File: config.mk
export PLATFORM = ihp-sg13g2
export DESIGN_NAME = c17_result_collector
export DESIGN_NICKNAME = d
export VERILOG_FILES = /design/src/rtl/c17_result_collector.sv
export SDC_FILE = /design/constraint.sdc
export NUM_CORES = 1
export LEC_CHECK = 0
export BUFFER_PORTS_ARGS = -buffer_cell sg13g2_buf_2
export CORE_UTILIZATION = 40
export CTS_CLUSTER_SIZE = 6
export DETAILED_ROUTE_END_ITERATION = 8
export PLACE_DENSITY = 0.62
export SLEW_MARGIN = 30
export SYNTH_ARGS = -nofsm -noshare
export SYNTH_HDL_FRONTEND = slang
export SYNTH_SLANG_ARGS = --single-unit
export TNS_END_PERCENT = 20
File: constraint.sdc
create_clock -name clk -period 2.45 [get_ports clk]
set_clock_uncertainty 0.05 [all_clocks]
set_input_delay 0.49 -clock clk [delete_from_list [all_inputs] [get_ports clk]]
set_output_delay 0.49 -clock clk [all_outputs]
set_load 0.02 [all_outputs]
File: src/rtl/c17_result_collector.sv
// Collects N22/N23 results from a pipelined c17 netlist into a small FIFO.
// A valid delay line marks the edge on which each result is captured.
module c17_result_collector #(
  parameter int LATENCY    = 4,
  parameter int FIFO_DEPTH = 4
) (
  input  logic                          clk,
  input  logic                          rst,
  input  logic                          in_valid,
  input  logic                          n22,
  input  logic                          n23,
  output logic                          out_valid,
  input  logic                          out_ready,
  output logic [1:0]                    out_data,
  output logic [$clog2(FIFO_DEPTH):0]   level,
  output logic                          overflow,
  output logic [7:0]                    result_count
);

  localparam int AW = $clog2(FIFO_DEPTH);
  localparam int LW = AW + 1;

  logic [LATENCY-1:0] valid_sr_reg;
  logic               cap_valid;
  logic [1:0]         mem [FIFO_DEPTH];
  logic [AW-1:0]      wr_ptr_reg;
  logic [AW-1:0]      rd_ptr_reg;
  logic [LW-1:0]      level_reg;
  logic               overflow_reg;
  logic [7:0]         result_count_reg;
  logic               full;
  logic               pop;
  logic               push;

  assign cap_valid = valid_sr_reg[LATENCY-1];
  assign full      = (level_reg == LW'(FIFO_DEPTH));
  assign pop       = (level_reg != '0) && out_ready;
  // A full FIFO still accepts a capture when the head leaves on the same edge.
  assign push      = cap_valid && (!full || pop);

  always_ff @(posedge clk or posedge rst) begin
    if (rst) begin
      valid_sr_reg <= '0;
    end else begin
      valid_sr_reg[0] <= in_valid;
      for (int i = 1; i < LATENCY; i++) begin
        valid_sr_reg[i] <= valid_sr_reg[i-1];
      end
    end
  end

  // Storage is never reset; it is masked by level when empty.
  always_ff @(posedge clk) begin
    if (push) begin
      mem[wr_ptr_reg] <= {n23, n22};
    end
  end

  always_ff @(posedge clk or posedge rst) begin
    if (rst) begin
      wr_ptr_reg       <= '0;
      rd_ptr_reg       <= '0;
      level_reg        <= '0;
      overflow_reg     <= 1'b0;
      result_count_reg <= 8'd0;
    end else begin
      if (push) begin
        wr_ptr_reg <= wr_ptr_reg + AW'(1);
      end
      if (pop) begin
        rd_ptr_reg       <= rd_ptr_reg + AW'(1);
        result_count_reg <= result_count_reg + 8'd1;
      end
      if (push && !pop) begin
        level_reg <= level_reg + LW'(1);
      end else if (pop && !push) begin
        level_reg <= level_reg - LW'(1);
      end
      if (cap_valid && full && !pop) begin
        overflow_reg <= 1'b1;
      end
    end
  end

  assign out_valid    = (level_reg != '0);
  assign out_data     = out_valid ? mem[rd_ptr_reg] : 2'b00;
  assign level        = level_reg;
  assign overflow     = overflow_reg;
  assign result_count = result_count_reg;

endmodule

## Word level (Yosys, flattened, before mapping)

Memories as Yosys holds them, arrays and structs flattened.
Cells that the tools add are included.

| storage, ports and cells | value |
|---|---|
| register bits | 20 |
| bits in writable memories | 8 |
| memories | 1 |

Memory list:

| name | depth | width | rd ports | clocked after Yosys merged registers in | write ports | RTL line | source |
|---|---|---|---|---|---|---|---|
| mem | 4 | 2 | 1 | 0 | 1 | 25 | `logic [1:0] mem [FIFO_DEPTH];` |

| cells by class | value |
|---|---|
| add/sub/neg operators | 5 |
| equality and inequality tests | 1 |
| mux-type cells | 5 |
| reductions and logical operators | 12 |

Operator list:

| operator | count |
|---|---|
| 8-bit by 1-bit adder with 8-bit output, second input constant | 1 |
| 1-bit logical AND | 6 |
| 3-bit 2-to-1 mux | 2 |
| 2-bit by 1-bit adder with 2-bit output, second input constant | 2 |
| 3-bit by 1-bit adder with 3-bit output, second input constant | 1 |
| 3-bit == test, second input constant | 1 |
| 1-bit zero test | 3 |
| 3-bit nonzero test | 1 |
| 3-bit by 1-bit subtractor with 3-bit output, second input constant | 1 |
| 1-bit 2-to-1 mux | 2 |
| 2-bit 2-to-1 mux | 1 |
| 2-bit nonzero test | 1 |
| 1-bit logical OR | 1 |

## Longest topological paths before layout

Gate-level depths: netlist (run 1).

| depth | value |
|---|---|
| word-level depth | 8 |
| depth in mapped cells | 6 |
| mapped depth without buffers | 5 |

## Least setup slack after synthesis (run 1)

No wires, ideal clock.

| timing path | value |
|---|---|
| path kind | flip-flop to output port |
| from | register level_reg[1] (netlist: level[1]) |
| to | output out_data[0] |
| arrival time | 0.766 ns |
| data required time | 1.910 ns |
| slack | 1.144 ns |
| cell stages (with the launch flop) | 5 |
| path through | dfrbpq_1 > buf_8 > nor3_1 > inv_2 > and2_1 |

| between the ends | value |
|---|---|
| word-level cells in the longest chain between the ends | 2 |

Ends and longest elaborated chain:

| item | RTL line | source |
|---|---|---|
| start, declared | 28 | `logic [LW-1:0] level_reg;` |
| start signal, assigned | 75 | `level_reg <= level_reg + LW'(1);` |
| start signal, assigned | 77 | `level_reg <= level_reg - LW'(1);` |
| 3-bit nonzero test | 85 | `assign out_valid = (level_reg != '0);` |
| named net out_valid | 12 | `output logic out_valid,` |
| 2-bit 2-to-1 mux | 86 | `assign out_data = out_valid ? mem[rd_ptr_reg] : 2'b00;` |
| end, declared | 14 | `output logic [1:0] out_data,` |

The timed path passes the listed nets, and every way through them passes these cells.

## Worst setup path in the final report (run 1)

| timing path | value |
|---|---|
| from | register level_reg[1] (netlist: level[1]) |
| to | output out_data[0] |

| between the ends | value |
|---|---|
| word-level cells in the longest chain between the ends | 2 |

Ends and longest elaborated chain:

| item | RTL line |
|---|---|
| 3-bit nonzero test | 85 |
| 2-bit 2-to-1 mux | 86 |

No other way between the ends.

==> results of run 1 <==
[cell usage in the layout (no fill, tap or decap), drive strengths merged, types with 2 or more instances in the layout]
master	n
a21oi	4
and2	4
buf	31
dfrbpq	28
inv	5
mux2	8
mux4	2
nand2	5
nand2b	3
nand3	7
nor2	5
nor2b	6
nor3	5
o21ai	3
tiehi	8
xnor2	8
xor2	4
[synthesized netlist by cell type, drive strengths merged]
| master | count | area (um^2) |
|---|---|---|
| or4 | 1 | 14.5 |
| nand2 | 5 | 36.3 |
| nor2b | 6 | 54.4 |
| dfrbpq | 28 | 1370 |
| o21ai | 3 | 27.2 |
| a221oi | 1 | 14.5 |
| nand2b | 3 | 27.2 |
| mux2 | 8 | 145 |
| a21oi | 4 | 36.3 |
| xnor2 | 8 | 116 |
| inv | 5 | 29.0 |
| xor2 | 4 | 58.1 |
| tiehi | 1 | 7.26 |
| mux4 | 2 | 76.2 |
| nor3 | 5 | 52.6 |
| buf | 3 | 70.8 |
| nand3 | 7 | 63.5 |
| or2 | 1 | 9.07 |
| and4 | 1 | 14.5 |
| and2 | 4 | 36.3 |
| nor2 | 5 | 36.3 |
| nand4 | 1 | 10.9 |
[worst min path at each step]
stage / from / slack, ps / to
2_1_floorplan: valid_sr_reg[0] / 130 / valid_sr_reg[1]
3_3_place_gp: valid_sr_reg[2] / 130 / valid_sr_reg[3]
3_5_place_dp: valid_sr_reg[1] / 140 / valid_sr_reg[2]
4_1_cts: valid_sr_reg[2] / 150 / valid_sr_reg[3]
5_1_grt: valid_sr_reg[2] / 160 / valid_sr_reg[3]
6_report: valid_sr_reg[1] / 150 / valid_sr_reg[2]
[per-layer routing]
layer | up-vias | wire [um] | global-route usage [%]
Metal5 | - | 0 | 0
Metal4 | 0 | 2 | 0
Metal3 | 2 | 1480 | 6.28
Metal2 | 368 | 1880 | 11.0
Metal1 | 447 | - | -
[where the power goes]
part,internal [mW],switching (mW)
Combinational,0.240,0.221
Clock,0.0755,0.0925
Sequential,0.859,0.0969
[final cells by class]
cell class / instances / area [um^2]
Multi-Input combinational cell: 69 / 829
Sequential cell: 28 / 1370
Inverter: 5 / 29.0
Fill cell: 313 / 2830
Tie cell: 8 / 58.1
Timing Repair Buffer: 26 / 225
Clock buffer: 5 / 72.6
[through the flow]
step	hold WS [ps]	power (mW)	area [um^2]
floorplan	134	1.30	2360
global placement	135	1.42	2510
detailed placement	138	1.43	2510
CTS	153	1.60	2590
global route	157	1.67	2590
finish	154	1.59	2590
[kinds of logic after synthesis]
family          synth area share (%)
buf+inv                         4.32
mux                             9.59
flops                           59.4
xor+xnor                        7.55
other cells                    0.314
compound gates                  3.38
simple gates                    15.4
==> flow_summary.yaml, run 1 <==
status:
  status: "finished clean"
clocking:
  worstSkewPairLatency_ps: 200
  cts_tree: "done"
  h-tree-depth: 2
  path_clk_slew_ps: 50
  cts.sinks: 28
  hold_buffers: 0
  post_cts.repair.setup_buffers: 0
  post_cts_resized: 0
  cts_made_buffers: 5
  root_buffer: "buf_4"
  clock_path_buffers: 2
setup_path:
  required_ps: 1910
  worst-path-stages: 4
  reg2reg_setup_slack_ps: 1310
  crit_arrival_ps: 970
  reg2reg_depth: 5
  crit_end: "out_data[0]"
  path_max_fanout: 7
  critPathMaxStageDelay_ps: 230
  r2r_start: "level[2]"
  worst-path-buf-inv: 2
  startpoint: "level[1]"
  cp-start-kind: "register"
  r2r-end: "mem[0][1]"
  critical_path_class: "register to output pin"
  crit_chain: "nor3_1 > inv_2 > and2_1 > buf_2"
  crit_path_top_delay_cell: "nor3_1"
  cpLargestDelayFamily: "simple AND/OR/NAND/NOR gates"
  end_kind: "output pin"
timing:
  relSlewSlack_pct: 90.7
  setup_slack_ps: 945
  setup_tns_ps: 0
  timing.fmax_mhz: 664
  fanout_violations: 0
  period_needed_ps: 1510
  grt_setup_unrepaired: "false"
  slew_viol_final: 0
  hold_viol_final: 0
  worstMarginPinSlew_ps: 232
  setup_viol: 0
  fin_crit_sh_pct: 61.4
floorplan:
  die_y_um: 111
  rows: 19
  core-area_um2: 5410
  die_x_um: 111
  die_area_um2: 12300
  tapCellCount: 0
  io-pin-count: 21
  start_util_pct: 42.6
placed_design:
  gp_congestion: 0.456
  dp_hpwl_mm: 2.57
  port_buffers: 20
  place_ws_ps: 988
  dp.cells: 136
finish:
  finish.utilization_pct: 47.8
  antenna_cells: 0
  syn_to_final_growth_pct: 12.0
  drive_above_1_share_pct: 19.1
  stdcell_count: 141
  nets: 149
pwr:
  cellLeakagePower_nw: 189
  irDropWorstVdd_v: 0.00481
  p_per_area_nw_per_um2: 613
route:
  routed_wl_mm: 3.37
  vias: 817
  viasPerCell: 5.79
  drt-initial-drc-count: 53
  wl_per_cell_um: 23.9
  drc: 0
  ant_nets: 0
  first_pass_iters: 4
global_route:
  grt_max_degree: 9
  antenna_found_initial: 0
  grt_overflow: 0
  grt_first_pass_wirelength_mm: 5.45
  first_global_vias: 858
  grt_usage_pct: 4.17
logic_synthesis:
  ys_seq_area_share_pct: 59.4
  syn_inst: 106
  ys_ff_latch: 28
  avgSynthCellArea_um2: 21.8
  syn_area_um2: 2310
  yosys_warnings: 1
  synth.distinct_cells: 24
hold_path:
  hold_path.class: "register to register"
  holdPathStages: 0
job:
  maxCapViolCount: 0
(Power assumes the default switching activity.)
==> inputs of run 2 (changes only) <==
--- a/config.mk
+++ b/config.mk
@@ -5,6 +5,7 @@
 export SDC_FILE = /design/constraint.sdc
 export NUM_CORES = 1
 export LEC_CHECK = 0
+export ABC_AREA = 1
 export BUFFER_PORTS_ARGS = -buffer_cell sg13g2_buf_2
 export CORE_UTILIZATION = 40
 export CTS_CLUSTER_SIZE = 6
==> constraint.sdc (replaced) <==
create_clock -name clk -period 1.5 [get_ports clk]
set_clock_uncertainty 0.05 [all_clocks]
set_input_delay 0.3 -clock clk [delete_from_list [all_inputs] [get_ports clk]]
set_output_delay 0.3 -clock clk [all_outputs]
set_load 0.02 [all_outputs]
==> flow_summary.yaml, run 2 <==
status:
  status: "finished clean"
timing:
  relSlewSlack_pct: 87.6
  setup_tns_ps: 0
  timing.fmax_mhz: 789
  setup_viol: 0
  fin_crit_sh_pct: 84.5
  whs_ps: 144
  period_needed_ps: 1270
  worstMarginPinSlew_ps: 312
  fanout_violations: 0
  hold_viol_final: 0
  slew_viol_final: 0
  grt_setup_unrepaired: "false"
logic_synthesis:
  yosysMostFrequentCell: "dfrbpq_1"
  synth_top_area_cell: "dfrbpq_1"
  synth_common_cells: "28 x dfrbpq_1, 18 x inv_1, 17 x nand2_1"
  yosys_warnings: 1
  synth_area_leaders: "dfrbpq_1 60%, nand2_1 5.4%, o21ai_1 5.2%"
  ys_ff_latch: 28
  avgSynthCellArea_um2: 17.6
  netlist.area_leader.share_pct: 60.4
  ys.flop_type: "dfrbpq_1"
  syn_area_um2: 2270
  syn_inst: 129
  synth.distinct_cells: 19
  ys_seq_area_share_pct: 60.4
finish:
  nets: 172
  syn_to_final_growth_pct: 14.4
  layout_commonest_cell: "dfrbpq_1"
  antenna_cells: 0
  drive_above_1_share_pct: 21.3
  fill_cells: 338
  final_cell_mix: "28 x dfrbpq_1, 20 x buf_2, 18 x inv_1, 17 x nand2_1, 13 x o21ai_1"
  regArea_um2: 1370
  finish.utilization_pct: 48.3
  stdcell_count: 164
  multiInputGateArea_um2: 787
route:
  drc: 0
  first_pass_iters: 4
  viasPerCell: 5.37
  drt-initial-drc-count: 31
  vias: 880
  ant_nets: 0
  wl_per_cell_um: 20.3
  routed_wl_mm: 3.32
clocking:
  clock_path_buffers: 2
  root_buffer: "buf_4"
  cts_made_buffers: 5
  hold_buffers: 0
  cts.sinks: 28
  post_cts_resized: 0
  worstSkewPairLatency_ps: 190
  post_cts.repair.setup_buffers: 0
  path_clk_slew_ps: 50
  cts_tree: "done"
  h-tree-depth: 2
setup_path:
  cp-start-kind: "register"
  cpLargestDelayFamily: "compound AO/OA/AOI/OAI gates"
  required_ps: 1150
  end_kind: "output pin"
  r2r_start: "level[0]"
  crit_path_top_delay_cell: "dfrbpq_1"
  worst-path-buf-inv: 2
  critical_path_class: "register to output pin"
  path_max_fanout: 7
  startpoint: "rd_ptr_reg[0]"
  crit_arrival_ps: 920
  critPathMaxStageDelay_ps: 230
  cpMostUsedCell: "a21oi_1"
  crit_chain: "inv_1 > a21oi_1 > o21ai_1 > a21oi_1 > buf_2"
placed_design:
  gp_congestion: 0.485
  dp.cells: 159
  dp_hpwl_mm: 2.66
  port_buffers: 20
floorplan:
  die_x_um: 110
  die_y_um: 110
  start_util_pct: 42.2
  io-pin-count: 21
  die_area_um2: 12200
  core-area_um2: 5380
  tapCellCount: 0
  rows: 19
global_route:
  grt_usage_pct: 4.06
  antenna_found_initial: 0
  first_global_vias: 927
  grt_first_pass_wirelength_mm: 5.40
  grt_max_degree: 9
  top_usage_layer: "Metal2"
  use_metal4_pct: 0
  metal3_usage_pct: 6.33
  metal2_usage_pct: 10.5
  grt_overflow: 0
job:
  maxCapViolCount: 0
pwr:
  p_per_area_nw_per_um2: 1010
  cellLeakagePower_nw: 182
  irDropWorstVdd_v: 0.00916
hold_path:
  hold_path.class: "register to register"
  min_from: "valid_sr_reg[1]"
run 2: stage by stage:
stage | power, mW | cell area, um^2 | worst slack [ps]
finish | 2.63 | 2600 | 232
global route | 2.79 | 2600 | 101
CTS | 2.66 | 2600 | 210
detailed placement | 2.39 | 2530 | 263
global placement | 2.36 | 2530 | 258
floorplan | 2.11 | 2320 | 308
run 2: final timing paths:
check / depth (start not counted) / end / slack, ps
min in group asynchronous: 2 / valid_sr_reg[2] / 360
setup reg to reg: 9 / result_count[5] / 250
max in group asynchronous: 3 / result_count[6] / 740
hold / removal: 0 / valid_sr_reg[2] / 140
setup / recovery: 5 / out_data[0] / 230
hold reg to reg: 0 / valid_sr_reg[2] / 140
run 2: area by class of cell:
type	instances	share of cell area, %
Clock buffer	5	2.79
Inverter	19	4.05
Multi-Input combinational cell	81	30.3
Sequential cell	28	52.8
Tie cell	8	2.23
Timing Repair Buffer	23	7.82
run 2: kinds of logic (layout without fill, tap and decap cells):
kind of cell	after synthesis	count (layout)	synth area share, %
compound gates	21	21	8.87
xor+xnor	11	11	7.03
buf+inv	19	47	4.63
flops	28	28	60.4
other cells	1	8	0.319
simple gates	49	49	18.8
run 2: worst register-to-register path, stage by stage (launching register included):
cell      delay (ps)
dfrbpq_1         250
nor2_2            90
nand2_2           60
nand2_2          150
nor2b_2          100
nand2_2           80
nor2b_2           80
nand2_2           70
o21ai_1           80
nor2b_1          120
run 2: metal layers:
| metal | part of all wire (%) | wire length [um] |
|---|---|---|
| Metal2 | 57 | 1880 |
| Metal4 | 0.93 | 31 |
| Metal3 | 42 | 1410 |
| Metal5 | 0 | 0 |
run 2: where the power goes:
part	switching [mW]	internal, mW
Combinational	0.463	0.338
Sequential	0.143	1.42
Clock	0.141	0.123
